$ cat config.mk
export PLATFORM = asap7
export DESIGN_NAME = yutorina_bus_timer
export DESIGN_NICKNAME = d
export VERILOG_FILES = /design/src/rtl/yutorina_bus_timer_pkg.sv /design/src/rtl/yutorina_bus_timer.sv
export SDC_FILE = /design/constraint.sdc
export NUM_CORES = 1
export LEC_CHECK = 0
export BUFFER_PORTS_ARGS = -buffer_cell BUFx3_ASAP7_75t_R
export CORE_ASPECT_RATIO = 1.75
export CORE_MARGIN = 1
export CORE_UTILIZATION = 35
export CORNER = WC
export DETAILED_ROUTE_END_ITERATION = 10
export GPL_TIMING_DRIVEN = 0
export PLACE_DENSITY = 0.63
export SLEW_MARGIN = 40
export SYNTH_ARGS = -nofsm -noshare
export SYNTH_HDL_FRONTEND = slang
export SYNTH_SLANG_ARGS = --single-unit
$ cat constraint.sdc
# times in ps, capacitances in fF
create_clock -name clk -period 1084 [get_ports clk]
set_input_delay 162.6 -clock clk [delete_from_list [all_inputs] [get_ports clk]]
set_output_delay 162.6 -clock clk [all_outputs]
set_load 1 [all_outputs]
$ cat src/rtl/yutorina_bus_timer_pkg.sv
// yutorina_bus_timer_pkg -- shared definitions for the yutorina bus timer.
//   Bus widths, register indices, CTRL field layout, bus FSM state
//   encoding and helpers that format the register fields for read-back.
package yutorina_bus_timer_pkg;

  // Bus widths
  localparam int unsigned DATA_W = 32;
  localparam int unsigned ADDR_W = 2;

  // Register indices (word address low bits)
  localparam logic [ADDR_W-1:0] REG_CTRL    = 2'd0;
  localparam logic [ADDR_W-1:0] REG_INTR    = 2'd1;
  localparam logic [ADDR_W-1:0] REG_EXPR    = 2'd2;
  localparam logic [ADDR_W-1:0] REG_COUNTER = 2'd3;

  // Bus handshake FSM encoding
  typedef enum logic [1:0] {
    ST_IDLE   = 2'd0,
    ST_ACCESS = 2'd1,
    ST_DONE   = 2'd2
  } bus_state_e;

  // CTRL layout: bit1 periodic, bit0 start
  typedef struct packed {
    logic periodic;
    logic start;
  } ctrl_t;

  // CTRL as a bus word; bits above the two fields read as zero
  function automatic logic [DATA_W-1:0] ctrl_word(input ctrl_t c);
    return {{(DATA_W-2){1'b0}}, c};
  endfunction

  // INTR as a bus word; only the flag bit is implemented
  function automatic logic [DATA_W-1:0] flag_word(input logic f);
    return {{(DATA_W-1){1'b0}}, f};
  endfunction

endpackage

$ cat src/rtl/yutorina_bus_timer.sv
// yutorina_bus_timer -- memory-mapped interval timer with a fixed-latency
// asynchronous-style bus handshake.
//
// Ports:
//   clk     sole clock, rising edge
//   rst     synchronous reset, active-low
//   cs_     chip select from the address decoder, active-low
//   as_     address strobe from the bus master, active-low
//   rw      access direction, 1 = read, 0 = write
//   addr    register index: 0 CTRL, 1 INTR, 2 EXPR, 3 COUNTER
//   w_data  write data
//   r_data  read data, valid only while rdy_ is low, otherwise 0
//   rdy_    access-complete strobe, active-low, one cycle per access
//   irq     level interrupt, mirrors INTR.flag
//
// Every access takes exactly two cycles from strobe to rdy_: the strobe
// cycle is latched, the ACCESS cycle performs the write or samples the
// read value, and DONE presents rdy_/r_data. Strobes seen outside IDLE are
// ignored, so a strobe held low restarts an access every third cycle.
module yutorina_bus_timer
  import yutorina_bus_timer_pkg::*;
(
  input  logic              clk,
  input  logic              rst,
  input  logic              cs_,
  input  logic              as_,
  input  logic              rw,
  input  logic [ADDR_W-1:0] addr,
  input  logic [DATA_W-1:0] w_data,
  output logic [DATA_W-1:0] r_data,
  output logic              rdy_,
  output logic              irq
);

  // Bus FSM and latched request
  bus_state_e        state_r;
  bus_state_e        state_nxt_s;
  logic              latch_s;
  logic              rw_r;
  logic [ADDR_W-1:0] addr_r;
  logic [DATA_W-1:0] w_data_r;

  // Registered bus outputs
  logic              rdy_r;
  logic              rdy_nxt_s;
  logic [DATA_W-1:0] r_data_r;
  logic [DATA_W-1:0] r_data_nxt_s;

  // Access decode
  logic              strobe_s;
  logic              access_s;
  logic              wr_s;
  logic              wr_ctrl_s;
  logic              wr_intr_s;
  logic              wr_expr_s;
  logic              wr_counter_s;
  logic [DATA_W-1:0] rd_word_s;

  // Timer registers
  ctrl_t             ctrl_r;
  ctrl_t             ctrl_nxt_s;
  logic              flag_r;
  logic              flag_nxt_s;
  logic [DATA_W-1:0] expr_r;
  logic [DATA_W-1:0] expr_nxt_s;
  logic [DATA_W-1:0] counter_r;
  logic [DATA_W-1:0] counter_nxt_s;
  logic              expire_s;
  logic              count_s;

  assign strobe_s = ~cs_ & ~as_;

  // The register work of an access happens only in ACCESS and only with the
  // fields captured on the strobe, so bus inputs may change freely afterwards.
  assign access_s     = (state_r == ST_ACCESS);
  assign wr_s         = access_s & ~rw_r;
  assign wr_ctrl_s    = wr_s & (addr_r == REG_CTRL);
  assign wr_intr_s    = wr_s & (addr_r == REG_INTR);
  assign wr_expr_s    = wr_s & (addr_r == REG_EXPR);
  assign wr_counter_s = wr_s & (addr_r == REG_COUNTER);

  // Read-back mux over the pre-update register values
  always_comb begin
    rd_word_s = {DATA_W{1'b0}};
    case (addr_r)
      REG_CTRL:    rd_word_s = ctrl_word(ctrl_r);
      REG_INTR:    rd_word_s = flag_word(flag_r);
      REG_EXPR:    rd_word_s = expr_r;
      REG_COUNTER: rd_word_s = counter_r;
      default:     rd_word_s = {DATA_W{1'b0}};
    endcase
  end

  // Bus FSM next state and next values of the registered outputs
  always_comb begin
    state_nxt_s  = state_r;
    latch_s      = 1'b0;
    rdy_nxt_s    = 1'b1;
    r_data_nxt_s = {DATA_W{1'b0}};
    case (state_r)
      ST_IDLE: begin
        if (strobe_s) begin
          state_nxt_s = ST_ACCESS;
          latch_s     = 1'b1;
        end else begin
          state_nxt_s = ST_IDLE;
        end
      end
      ST_ACCESS: begin
        // rdy_ and r_data are registered, so they are set up here and
        // appear during DONE.
        state_nxt_s = ST_DONE;
        rdy_nxt_s   = 1'b0;
        if (rw_r) begin
          r_data_nxt_s = rd_word_s;
        end else begin
          r_data_nxt_s = {DATA_W{1'b0}};
        end
      end
      ST_DONE: begin
        state_nxt_s = ST_IDLE;
      end
      default: begin
        state_nxt_s = ST_IDLE;
      end
    endcase
  end

  // Bus FSM state, request latch and registered bus outputs
  always_ff @(posedge clk) begin
    if (!rst) begin
      state_r  <= ST_IDLE;
      rw_r     <= 1'b0;
      addr_r   <= {ADDR_W{1'b0}};
      w_data_r <= {DATA_W{1'b0}};
      rdy_r    <= 1'b1;
      r_data_r <= {DATA_W{1'b0}};
    end else begin
      state_r  <= state_nxt_s;
      rdy_r    <= rdy_nxt_s;
      r_data_r <= r_data_nxt_s;
      if (latch_s) begin
        rw_r     <= rw;
        addr_r   <= addr;
        w_data_r <= w_data;
      end
    end
  end

  // Expiry compares against the current EXPR; a write to EXPR in the same
  // cycle only affects later comparisons.
  assign expire_s = ctrl_r.start & (counter_r == expr_r);
  assign count_s  = ctrl_r.start & (counter_r != expr_r);

  // Timer next values: a bus write to a register overrides whatever the
  // counting logic would have done to that same register this cycle.
  always_comb begin
    ctrl_nxt_s    = ctrl_r;
    flag_nxt_s    = flag_r;
    expr_nxt_s    = expr_r;
    counter_nxt_s = counter_r;

    if (wr_ctrl_s) begin
      ctrl_nxt_s = ctrl_t'(w_data_r[1:0]);
    end else if (expire_s && !ctrl_r.periodic) begin
      ctrl_nxt_s.start = 1'b0;
    end else begin
      ctrl_nxt_s = ctrl_r;
    end

    // Software clear of the flag beats a simultaneous expiry
    if (wr_intr_s) begin
      flag_nxt_s = w_data_r[0];
    end else if (expire_s) begin
      flag_nxt_s = 1'b1;
    end else begin
      flag_nxt_s = flag_r;
    end

    if (wr_expr_s) begin
      expr_nxt_s = w_data_r;
    end else begin
      expr_nxt_s = expr_r;
    end

    // An EXPR below COUNTER is reached by natural 32-bit wrap-around
    if (wr_counter_s) begin
      counter_nxt_s = w_data_r;
    end else if (expire_s) begin
      counter_nxt_s = {DATA_W{1'b0}};
    end else if (count_s) begin
      counter_nxt_s = counter_r + 32'd1;
    end else begin
      counter_nxt_s = counter_r;
    end
  end

  // Timer register update
  always_ff @(posedge clk) begin
    if (!rst) begin
      ctrl_r    <= ctrl_t'(2'b00);
      flag_r    <= 1'b0;
      expr_r    <= {DATA_W{1'b0}};
      counter_r <= {DATA_W{1'b0}};
    end else begin
      ctrl_r    <= ctrl_nxt_s;
      flag_r    <= flag_nxt_s;
      expr_r    <= expr_nxt_s;
      counter_r <= counter_nxt_s;
    end
  end

  assign r_data = r_data_r;
  assign rdy_   = rdy_r;
  assign irq    = flag_r;

endmodule

---- Word-level counts from Yosys, hierarchy flattened ----
Index checks and enable logic that the tools add are counted.
word-level totals
  register bits ........................... 137
  input bits .............................. 39
  output and inout bits ................... 34
  logic and storage cells ................. 50
operators by class
  add/subtract/negate cells ............... 1
  equality and inequality tests ........... 6
  multiplexer cells ....................... 13
  bitwise logic cells ..................... 11
  reductions and logical operators ........ 8
operators by type and width
  operator                                             count
  one-hot mux 32 bit (4 select lines)                  1
  two-way mux 32 bit                                   3
  adder 32 x 1 -> 32 bit, second input constant        1
  equality test 32 bit                                 1
  != test 32 bit                                       1
  bitwise AND 1 bit                                    8
  two-way mux 1 bit                                    8
  equality test 2 x 1 -> 1 bit, second input constant  2
  equality test 2 bit, second input constant           2
  zero test 2 bit                                      2
  one-hot mux 2 bit (2 select lines)                   1
  nonzero test 2 bit                                   2
  NOT 1 bit                                            3
  AND reduction 3 bit                                  1
  nonzero test 3 bit                                   1
  logical AND 1 bit                                    1
  zero test 1 bit                                      1

---- Longest topological paths before layout ----
Gate-level depths: netlist of the first run.
  word-level depth ........................ 5
  mapped depth ............................ 9
  gate-level depth less buffers ........... 6

---- Worst setup path after synthesis of the first run ----
No wires, ideal clock.
  kind .................................... flip-flop to flip-flop
  from .................................... reg counter_r[27]
  to ...................................... reg counter_r[20]
  setup time .............................. 8.2 ps
  arrival ................................. 505.4 ps
  required time ........................... 1075.8 ps
  slack ................................... 570.4 ps
  stages on the path, launching flop included .. 9
  path buffers ............................ 2
  period minus slack after synthesis ...... 513.6 ps
  cell sequence ........................... DFFHQNx1 XOR2x2 OR4x1 OR4x1 OR3x2 OA21x2 BUFx6f AO32x1 BUFx3
between the ends
  word-level cells in the longest chain between the ends .. 4
  elaborated cells between the ends (all ways) .. 7
  classes of those cells .................. 2 x eq/ne; 2 x mux; 2 x bitwise; 1 x reduce/logical
ends and longest elaborated chain
  element                   line                       RTL
  start: declaration        yutorina_bus_timer.sv:66   logic [DATA_W-1:0] counter_r;
  start signal: assignment  yutorina_bus_timer.sv:204  counter_r <= {DATA_W{1'b0}};
  start signal: assignment  yutorina_bus_timer.sv:209  counter_r <= counter_nxt_s;
  equality test 32 bit      yutorina_bus_timer.sv:152  assign expire_s = ctrl_r.start & (counter_r == expr_r);
  bitwise AND 1 bit         yutorina_bus_timer.sv:152
  two-way mux 32 bit        yutorina_bus_timer.sv:189  end else if (expire_s) begin
  two-way mux 32 bit        yutorina_bus_timer.sv:187  if (wr_counter_s) begin
Parallel ways exist; a longest one is shown, timed or not.
A chain may end at the register's enable or synchronous reset.

---- Worst setup path in the final report of the first run ----
  from .................................... reg counter_r[0]
  to ...................................... reg counter_r[24]
between the ends
  word-level cells in the longest chain between the ends .. 4
  elaborated cells between the ends (all ways) .. 9
  classes of those cells .................. 1 x add/sub; 2 x eq/ne; 3 x mux; 2 x bitwise; 1 x reduce/logical
ends and longest elaborated chain
  element                                                         line
  adder 32 x 1 -> 32 bit or equality test 32 bit (tied branches)  yutorina_bus_timer.sv:192, yutorina_bus_timer.sv:152
  two-way mux 32 bit or bitwise AND 1 bit (tied branches)         yutorina_bus_timer.sv:191, yutorina_bus_timer.sv:152
  two-way mux 32 bit                                              yutorina_bus_timer.sv:189
  two-way mux 32 bit                                              yutorina_bus_timer.sv:187
Parallel ways exist; a longest one is shown, timed or not. The select of a mux whose other input is x is not followed.

==> flow_metrics.py, run 1 <==
metrics = {
    "min_path": {
        "holdPathStages": 2,
        "hold_class": "flop to flop",
        "whs_endpoint": "counter_r[5]$_SDFFE_PN0P_",
        "hold_start": "w_data_r[5]$_SDFFE_PN0P_",
    },
    "detailed_routing": {
        "drtAntennaViolNets": 0,
        "dr.pass1.iters": 5,
        "dr_wl_m4_um": 185,
        "m3WireLength_um": 1480,
        "routedWlPerCell_um": 2.33,
        "m2Wirelength_um": 897,
        "drt_drc_violations_left": 0,
        "drt_iter0_drc": 191,
        "via_per_inst": 6.75,
        "vias": 7690,
        "wl_um": 2650,
    },
    "floorplanning": {
        "start_util": 0.353,
        "core_um2": 302,
        "num_rows": 85,
        "dieArea_um2": 382,
        "io_pins": 73,
        "die_h_um": 25.1,
        "die_width_um": 15.2,
    },
    "timing": {
        "fin_crit_sh": 0.552,
        "fmax_ghz": 1.67,
        "min_period_ps": 598,
        "fin_ws_ps": 486,
        "grt_setup_unrepaired": "false",
        "report.final.slew_viol_count": 0,
        "finClkSkew_ps": 10.4,
        "hold_viol": 0,
        "tns_ps": 0,
        "slew_headroom": 0.614,
        "setup_viol": 0,
        "worst_pin_slew_ps": 124,
        "whs_ps": 113,
    },
    "synthesis": {
        "synthCells": 867,
        "synthFlopType": "DFFHQNx1",
        "synth_cell_types": 31,
        "synthTopCellsByCount": "164 x BUFx2, 137 x DFFHQNx1, 119 x NAND2x1",
        "syn_area_um2": 107,
        "synthSimpleGateAreaFrac": 0.185,
        "ys_seq_area_frac": 0.374,
        "synth-compound-area-share": 0.236,
        "synthArstFlopShare": 0,
        "netlist.area_leader.share": 0.374,
        "yosys.cell_count.top_type": "BUFx2",
        "synth_xor_area_frac": 0.0407,
        "yosys.area.top_type": "DFFHQNx1",
        "yosysWarnings": 1,
        "ys_top_cells_by_area": "DFFHQNx1 37%, OA211x2 12%, BUFx2 11%",
        "synth_comb_area_leader": "compound AO/OA/AOI/OAI gates",
        "synth_fa_ha_area_frac": 0,
        "syn_avg_cell_area_um2": 0.123,
        "syn-num-nets": 906,
        "synth-seq-cells": 137,
    },
    "clock_tree": {
        "path_clk_slew_ps": 19,
        "tritoncts": "built",
        "cts.sinks": 137,
        "cts_setup_buffers": 0,
        "htree_levels": 4,
        "clk_latency_ps": 115,
        "cts_resized": 0,
        "cts_root_buf": "BUFx8",
        "cts_buffers": 17,
        "holdBufCountCts": 0,
        "clockBufferDepth": 2,
    },
    "worst_setup_path": {
        "r2r_end": "counter_r[24]$_SDFFE_PN0P_",
        "crit_path_cell_trace": "XOR2x2 -> AO221x1 -> OR5x1 -> OR3x2 -> OA21x2 -> BUFx6f -> AO32x1 -> BUFx3",
        "worst-path-buf-inv": 2,
        "cp-end-kind": "flop",
        "worst_path_max_delay_cell": "DFFHQNx1",
        "rr_worst_depth": 8,
        "timing.rr.start": "counter_r[0]$_SDFFE_PN0P_",
        "reg2reg_setup_slack_ps": 486,
        "max_stage_delay_ps": 116,
        "critical_path_class": "flop to flop",
        "arrival_ps": 703,
        "required_ps": 1189,
        "cp_top_family": "compound AO/OA/AOI/OAI gates",
        "crit_fanout": 10,
        "worst_setup_path_start_kind": "flop",
    },
    "layout": {
        "fin_util": 0.417,
        "fin_nets": 996,
        "areaGrowthSynthToFinish_pct": 18.1,
        "drive_gt1_frac": 0.467,
        "n_antenna_cell": 0,
    },
    "placed_design": {
        "port_buffers": 71,
        "dpl_worst_slack_ps": 503,
        "place_congestion": 0.609,
        "hpwl_um": 2140,
    },
    "power": {
        "power_density_nw_per_um2": 2590,
        "power.leakage_uw": 1.91,
        "vdd.ir_drop.worst_mv": 1.05,
    },
    "grt": {
        "grtUsageTotal": 0.0847,
        "grt_pass1_vias": 7001,
        "grt_max_degree": 17,
        "grt_pass1_wl_um": 3920,
        "overflow": 0,
    },
    "flow_run": {
        "maxCapViolCount": 0,
    },
    "status": {
        "status": "completed",
    },
}
[kinds of logic (layout without fill, tap and decap cells)]
kind of cell	count (synthesis)	after routing
simple gates	219	219
compound gates	215	215
xor+xnor	27	27
flops	137	137
buf+inv	269	372
[report_power, final]
part           total, uW  internal [uW]  switching (uW)
registers            126            122            3.59
logic               23.8           11.7            10.7
clock network        176            121            54.4
total                326            256            68.7
[worst max-delay path by stage]
stage	startpoint	slack (ps)	depth (start not counted)	end
5_1_grt	counter_r[0]$_SDFFE_PN0P_	486	8	counter_r[24]$_SDFFE_PN0P_
4_1_cts	counter_r[0]$_SDFFE_PN0P_	495	8	counter_r[24]$_SDFFE_PN0P_
2_1_floorplan	counter_r[27]$_SDFFE_PN0P_	570	8	counter_r[20]$_SDFFE_PN0P_
6_report	counter_r[0]$_SDFFE_PN0P_	486	8	counter_r[24]$_SDFFE_PN0P_
3_5_place_dp	counter_r[0]$_SDFFE_PN0P_	503	8	counter_r[24]$_SDFFE_PN0P_
3_3_place_gp	counter_r[0]$_SDFFE_PN0P_	505	8	counter_r[24]$_SDFFE_PN0P_
[metal layers]
layer | track usage | up-vias | part of all wire
M1 | - | 3023 | -
M2 | 0.156 | 4166 | 0.34
M3 | 0.198 | 419 | 0.56
M4 | 0.0246 | 82 | 0.070
M5 | 0.0277 | 0 | 0.033
M6 | 0 | 0 | 0
M7 | 0 | - | 0
[registers in the layout, indices dropped and copies added, names as in the netlist]
register   cells
irq            1
expr_r        32
r_data        32
rdy_           1
state_r        2
addr_r         2
ctrl_r         2
rw_r           1
counter_r     32
w_data_r      32
[through the flow]
step | cells | total power, uW | instance area (um^2)
2_1_floorplan | 867 | 147 | 107
4_1_cts | 1140 | 327 | 126
3_3_place_gp | 1108 | 153 | 118
5_1_grt | 1140 | 333 | 126
3_5_place_dp | 1108 | 153 | 118
6_report | 1140 | 326 | 126
[cell type report]
type / count / area (um^2)
fillers: 1513 / 176
clock inverters: 5 / 0.423
flip-flops and latches: 137 / 39.9
plain buffers: 180 / 13.6
multi-input cells: 461 / 49.3
repair buffers: 71 / 6.21
well taps: 170 / 4.96
inverters: 89 / 3.89
clock buffers: 27 / 7.76
[worst register-to-register path: stages, from the launching register on]
cell      delay, ps
DFFHQNx1        116
XOR2x2           66
AO221x1          57
OR5x1            76
OR3x2            86
OA21x2           67
BUFx6f           45
AO32x1           50
BUFx3            28
[cells in the final DEF, fill, tap and decap left out, types with 5 or more instances in the layout]
cell type | Yosys | final
AND2x2 | 5 | 5
AND3x1 | 22 | 22
AO21x1 | 10 | 10
AO22x1 | 18 | 18
AO32x1 | 14 | 14
BUFx16f | 0 | 16
BUFx2 | 164 | 166
BUFx3 | 11 | 82
DFFHQNx1 | 137 | 137
INVx1 | 89 | 89
NAND2x1 | 119 | 119
OA211x2 | 112 | 112
OA21x2 | 15 | 15
OAI21x1 | 37 | 37
OR2x2 | 8 | 8
OR3x1 | 38 | 38
OR4x1 | 13 | 13
OR5x1 | 8 | 8
XOR2x2 | 24 | 24
Note: power is estimated with default switching activity, not from simulation.
==> inputs of run 2 (changes only) <==
ABC_AREA = 1   (was not set)
clock period = 560 ps   (was 1084 ps; I/O delays follow)
==> run 2 against run 1 <==
Net effect: die area grew 0.50%; clock skew shrank 0.79 ps; register-to-register slack lost 420 ps; via count shrank 8.8%; fmax grew 21%; synthesized area grew 0.56%; non-clock buffer count shrank 102; worst hold slack lost 87 ps; sequential power grew 91%; global-route usage shrank 0.62 points; power grew 95%; critical endpoint is now counter_r[27]$_SDFFE_PN0P_.
==> flow_metrics.py, run 2 <==
metrics = {
    "status": {
        "status": "completed",
    },
    "clock_tree": {
        "holdBufCountCts": 0,
        "clockBufferDepth": 2,
        "path_clk_slew_ps": 19,
        "tritoncts": "built",
        "cts.sinks": 137,
        "cts_buffers": 17,
        "htree_levels": 4,
        "cts_root_buf": "BUFx8",
        "cts_resized": 0,
        "clk_latency_ps": 115,
        "cts_setup_buffers": 0,
    },
    "placed_design": {
        "port_buffers": 72,
        "hpwl_um": 1790,
        "dpl_cell_area_um2": 119,
        "place_congestion": 0.543,
    },
    "layout": {
        "final_area_um2": 127,
        "fin_util": 0.420,
        "num-fill-cells": 1525,
        "drive_gt1_frac": 0.367,
        "multi_input_area_um2": 55.0,
        "seqCellArea_um2": 39.9,
        "fin_nets": 981,
        "n_antenna_cell": 0,
        "final_common_cell": "INVx1",
        "areaGrowthSynthToFinish_pct": 18.3,
        "final_cell_mix": "145 x INVx1, 137 x DFFHQNx1, 96 x NAND2x1, 80 x BUFx3",
    },
    "floorplanning": {
        "dieArea_um2": 384,
        "num_rows": 85,
        "die_width_um": 15.2,
        "core_um2": 302,
        "start_util": 0.355,
        "io_pins": 73,
        "die_h_um": 25.2,
    },
    "grt": {
        "grt_pass1_wl_um": 3670,
        "grtUsageTotal": 0.0786,
        "overflow": 0,
        "grt_max_degree": 17,
        "grt_pass1_vias": 6882,
    },
    "worst_setup_path": {
        "arrival_ps": 578,
        "critical_path_class": "flop to flop",
        "worst_setup_path_start_kind": "flop",
        "cp-end-kind": "flop",
        "crit_fanout": 5,
        "required_ps": 645,
    },
    "synthesis": {
        "synth_cell_types": 27,
        "syn-num-nets": 890,
        "synth-seq-cells": 137,
        "yosys.cell_count.top_type": "INVx1",
        "synthFlopType": "DFFHQNx1",
        "syn_avg_cell_area_um2": 0.126,
        "syn_area_um2": 107,
        "yosys.area.top_type": "DFFHQNx1",
        "ys_seq_area_frac": 0.372,
        "synthTopCellsByCount": "145 x INVx1, 137 x DFFHQNx1, 96 x NAND2x1",
        "ys_top_cells_by_area": "DFFHQNx1 37%, AOI22x1 8.4%, NAND2x1 7.8%",
        "synthArstFlopShare": 0,
        "synthCells": 851,
        "netlist.area_leader.share": 0.372,
        "yosysWarnings": 1,
    },
    "detailed_routing": {
        "via_per_inst": 6.24,
        "drt_iter0_drc": 71,
        "vias": 7010,
        "dr.pass1.iters": 3,
        "routedWlPerCell_um": 2.10,
        "drtAntennaViolNets": 0,
        "wl_um": 2370,
        "drt_drc_violations_left": 0,
    },
    "timing": {
        "slew_headroom": 0.574,
        "tns_ps": 0,
        "finClkSkew_ps": 9.57,
        "setup_viol": 0,
        "min_period_ps": 493,
        "grt_setup_unrepaired": "false",
        "fin_crit_sh": 0.881,
        "report.final.slew_viol_count": 0,
        "worst_pin_slew_ps": 136,
        "fmax_ghz": 2.03,
        "whs_ps": 26.3,
        "hold_viol": 0,
    },
    "power": {
        "power.leakage_uw": 1.72,
        "vdd.ir_drop.worst_mv": 2.51,
        "power_density_nw_per_um2": 5000,
        "p_total_uw": 635,
    },
    "flow_run": {
        "maxCapViolCount": 0,
    },
    "min_path": {
        "hold_class": "primary input to flop",
    },
}
## run 2: cell type report
cell class | count | share of cell area
buffer | 77 | 0.0472
clock buffer | 27 | 0.0631
clock inverter | 4 | 0.00276
inverter | 146 | 0.0504
multi-input combinational | 491 | 0.433
sequential | 137 | 0.315
tap | 170 | 0.0390
timing repair buffer | 72 | 0.0496
## run 2: power by group
group | internal (uW) | switching [uW] | leakage, uW | total, uW
clock network | 244 | 106 | 0.180 | 350
registers | 237 | 3.94 | 0.353 | 241
logic | 19.7 | 23.3 | 1.19 | 44.1
## run 2: critical path: stages, from the launching register on
cell	delay [ps]
DFFHQNx1	122
NOR2x2	51
NAND2x2	45
NOR2x1	44
NAND2x2	40
INVx1	30
AND3x1	40
XOR2x2	54
NAND2x1	16
AOI21x1	18
## run 2: worst paths after layout
check / cells after the start / slack (ps) / start / to
hold / removal: 3 / 26 / w_data[28] / w_data_r[28]$_SDFFE_PN0P_
setup reg to reg: 9 / 67 / counter_r[0]$_SDFFE_PN0P_ / counter_r[27]$_SDFFE_PN0P_
setup / recovery: 9 / 67 / counter_r[0]$_SDFFE_PN0P_ / counter_r[27]$_SDFFE_PN0P_
hold reg to reg: 3 / 106 / w_data_r[23]$_SDFFE_PN0P_ / counter_r[23]$_SDFFE_PN0P_
## run 2: metal layers
layer  GRT usage  vias up  routed length, um
M1             -     2839                  -
M2         0.148     3863                809
M3         0.183      248               1350
M4        0.0190       60                126
M5        0.0271        0                 76
M6             0        0                  0
M7             0        -                  0
## run 2: kinds of logic after synthesis
logic type      Yosys count  share of synthesized area
flops                   137                      0.372
simple gates            216                      0.184
compound gates          220                      0.244
buf+inv                 223                      0.115
xor+xnor                 55                     0.0845
## run 2: per-stage QoR
step,instances,worst slack [ps]
finish,1124,66.8
global route,1124,44.0
detailed placement,1093,61.9
floorplan,851,114
global placement,1093,62.9
CTS,1124,62.4
==> inputs of run 3 (changes only) <==
ABC_AREA = not set   (was 1)
CORE_UTILIZATION = 40   (was 35)
PLACE_DENSITY = 0.68   (was 0.63)
==> run 3 against run 2 <==
Net effect: register-to-register slack got worse by 61 ps; worst hold slack better by 20 ps; sequential power hardly changed; routed wire length grew 11%; die area shrank 12%; global-route usage up 1.6 points; critical path type unchanged; non-clock buffer count up 110; worst setup slack got worse by 61 ps; largest cell class unchanged; clock-buffer cell count is the same; power shrank 4.5%; sequential share of layout area rose by 0.32 points.
==> flow_metrics.py, run 3 (synthesis gave the netlist of run 1 again) <==
metrics = {
    "floorplanning": {
        "num_rows": 79,
        "core_um2": 263,
        "start_util": 0.407,
        "dieArea_um2": 339,
        "die_h_um": 23.6,
        "io_pins": 73,
        "die_width_um": 14.4,
    },
    "layout": {
        "final_cell_mix": "171 x BUFx2, 137 x DFFHQNx1, 119 x NAND2x1, 112 x OA211x2, 89 x INVx1",
        "fin_util": 0.479,
        "final_common_cell": "BUFx2",
        "fin_nets": 1004,
        "drive_gt1_frac": 0.470,
        "areaGrowthSynthToFinish_pct": 17.8,
        "n_antenna_cell": 0,
    },
    "detailed_routing": {
        "vias": 7644,
        "routedWlPerCell_um": 2.31,
        "via_per_inst": 6.74,
        "wl_um": 2620,
        "drt_iter0_drc": 181,
        "drtAntennaViolNets": 0,
        "drt_drc_violations_left": 0,
        "dr.pass1.iters": 4,
    },
    "worst_setup_path": {
        "crit_end": "counter_r[23]$_SDFFE_PN0P_",
        "rr_worst_depth": 9,
        "startpoint": "counter_r[24]$_SDFFE_PN0P_",
        "cp-end-kind": "flop",
        "required_ps": 663,
        "reg2reg_setup_slack_ps": 6,
        "r2r_end": "counter_r[23]$_SDFFE_PN0P_",
        "timing.rr.start": "counter_r[24]$_SDFFE_PN0P_",
        "arrival_ps": 657,
        "crit_fanout": 10,
        "critical_path_class": "flop to flop",
        "worst_setup_path_start_kind": "flop",
    },
    "power": {
        "p_clk_frac": 0.522,
        "vdd.ir_drop.worst_mv": 2.06,
        "combPwrFrac": 0.076,
        "p_int_uw": 477,
        "power.leakage_uw": 1.91,
        "swShare": 0.210,
        "power_density_nw_per_um2": 4830,
        "p_switching_uw": 128,
        "p_seq_frac": 0.403,
    },
    "placed_design": {
        "hpwl_um": 2070,
        "place_congestion": 0.582,
        "port_buffers": 71,
        "dpl_worst_slack_ps": -15.7,
    },
    "grt": {
        "grt_pass1_wl_um": 3900,
        "grt_max_degree": 17,
        "grtUsageTotal": 0.0943,
        "grt_pass1_vias": 6978,
        "overflow": 0,
    },
    "clock_tree": {
        "cts_root_buf": "BUFx8",
        "cts_buffers": 17,
        "holdBufCountCts": 0,
        "clk_latency_ps": 114,
        "htree_levels": 4,
        "cts.sinks": 137,
        "path_clk_slew_ps": 18,
        "tritoncts": "built",
        "clockBufferDepth": 2,
    },
    "timing": {
        "report.final.slew_viol_count": 0,
        "setup_viol": 0,
        "finClkSkew_ps": 10.2,
        "worst_pin_slew_ps": 124,
        "fmax_ghz": 1.80,
        "min_period_ps": 554,
        "whs_ps": 46.0,
        "fin_ws_ps": 5.66,
        "grt_setup_unrepaired": "false",
        "fin_crit_sh": 0.990,
        "hold_viol": 0,
        "slew_headroom": 0.612,
    },
    "flow_run": {
        "maxCapViolCount": 0,
    },
    "min_path": {
        "hold_class": "primary input to flop",
    },
    "status": {
        "status": "completed",
    },
}
==> run 3: changes by cell type in the layout (fill, tap and decap cells not counted), sizes merged, moves of 12 or more <==
| cell | delta |
|---|---|
| OR3 | +38 |
| INV | -58 |
| AO22 | +18 |
| OAI21 | +37 |
| AO32 | +14 |
| AOI22 | -62 |
| OR4 | +12 |
| NAND2 | +14 |
| AOI21 | -41 |
| OA21 | -59 |
| XNOR2 | -30 |
| BUF | +110 |
| OA211 | +79 |
| NOR2 | -74 |
==> run 3: critical path, stage by stage, from the launching register on <==
cell	delay (ps)
DFFHQNx1	80
BUFx6f	39
XOR2x1	39
OR4x1	60
OR5x1	82
OR3x2	69
OA21x2	56
BUFx6f	40
AO32x1	48
BUFx3	27
==> run 3: power groups by stage <==
stage	clock network, uW	registers, uW	logic, uW
final	317	244	45.8
after global routing	328	244	47.8
after CTS	319	244	45.5
after detailed placement	0	251	44.4
after global placement	0	251	44.1
after floorplan	0	249	33.8
==> run 3: metal layers <==
layer	vias up	global-route usage	wire [um]
M3	428	0.216	1420
M5	2	0.0399	137
M7	-	0	0
M2	4089	0.172	881
M1	3036	-	-
M4	89	0.0281	183
M6	0	0	0
==> run 3: cell type report <==
type	count	area (um^2)
fillers	1408	137
clock buffers	27	7.29
inverters	89	3.89
clock inverters	3	0.219
flip-flops and latches	137	39.9
multi-input cells	461	49.3
plain buffers	180	13.6
well taps	158	4.61
repair buffers	79	6.84
==> run 3: worst min path at each step <==
stage	from	end	slack, ps	cells past startpoint
finish	w_data[9]	w_data_r[9]$_SDFFE_PN0P_	46	3
detailed placement	w_data_r[31]$_SDFFE_PN0P_	counter_r[31]$_SDFFE_PN0P_	118	2
CTS	w_data[8]	w_data_r[8]$_SDFFE_PN0P_	42	3
global route	addr[1]	addr_r[1]$_SDFFE_PN0P_	41	3
global placement	w_data_r[31]$_SDFFE_PN0P_	counter_r[31]$_SDFFE_PN0P_	116	2
floorplan	w_data_r[25]$_SDFFE_PN0P_	counter_r[25]$_SDFFE_PN0P_	113	2
==> run 3: metrics by stage <==
| step | area (um^2) | instances | total power [uW] | setup TNS (ps) |
|---|---|---|---|---|
| 6_report | 126 | 1134 | 607 | 0 |
| 5_1_grt | 126 | 1134 | 620 | 0 |
| 4_1_cts | 125 | 1130 | 609 | 0 |
| 3_5_place_dp | 118 | 1096 | 295 | -110 |
| 3_3_place_gp | 118 | 1096 | 295 | -106 |
| 2_1_floorplan | 107 | 867 | 283 | 0 |
==> run 3: timing repair <==
action / in CTS / in global routing
setup buffers: 4 / 4
endpoints found under the hold margin: 0 / 0
endpoints found under the setup margin: 17 / 6
gates resized for setup: 0 / 0
pin swaps: 2 / 2
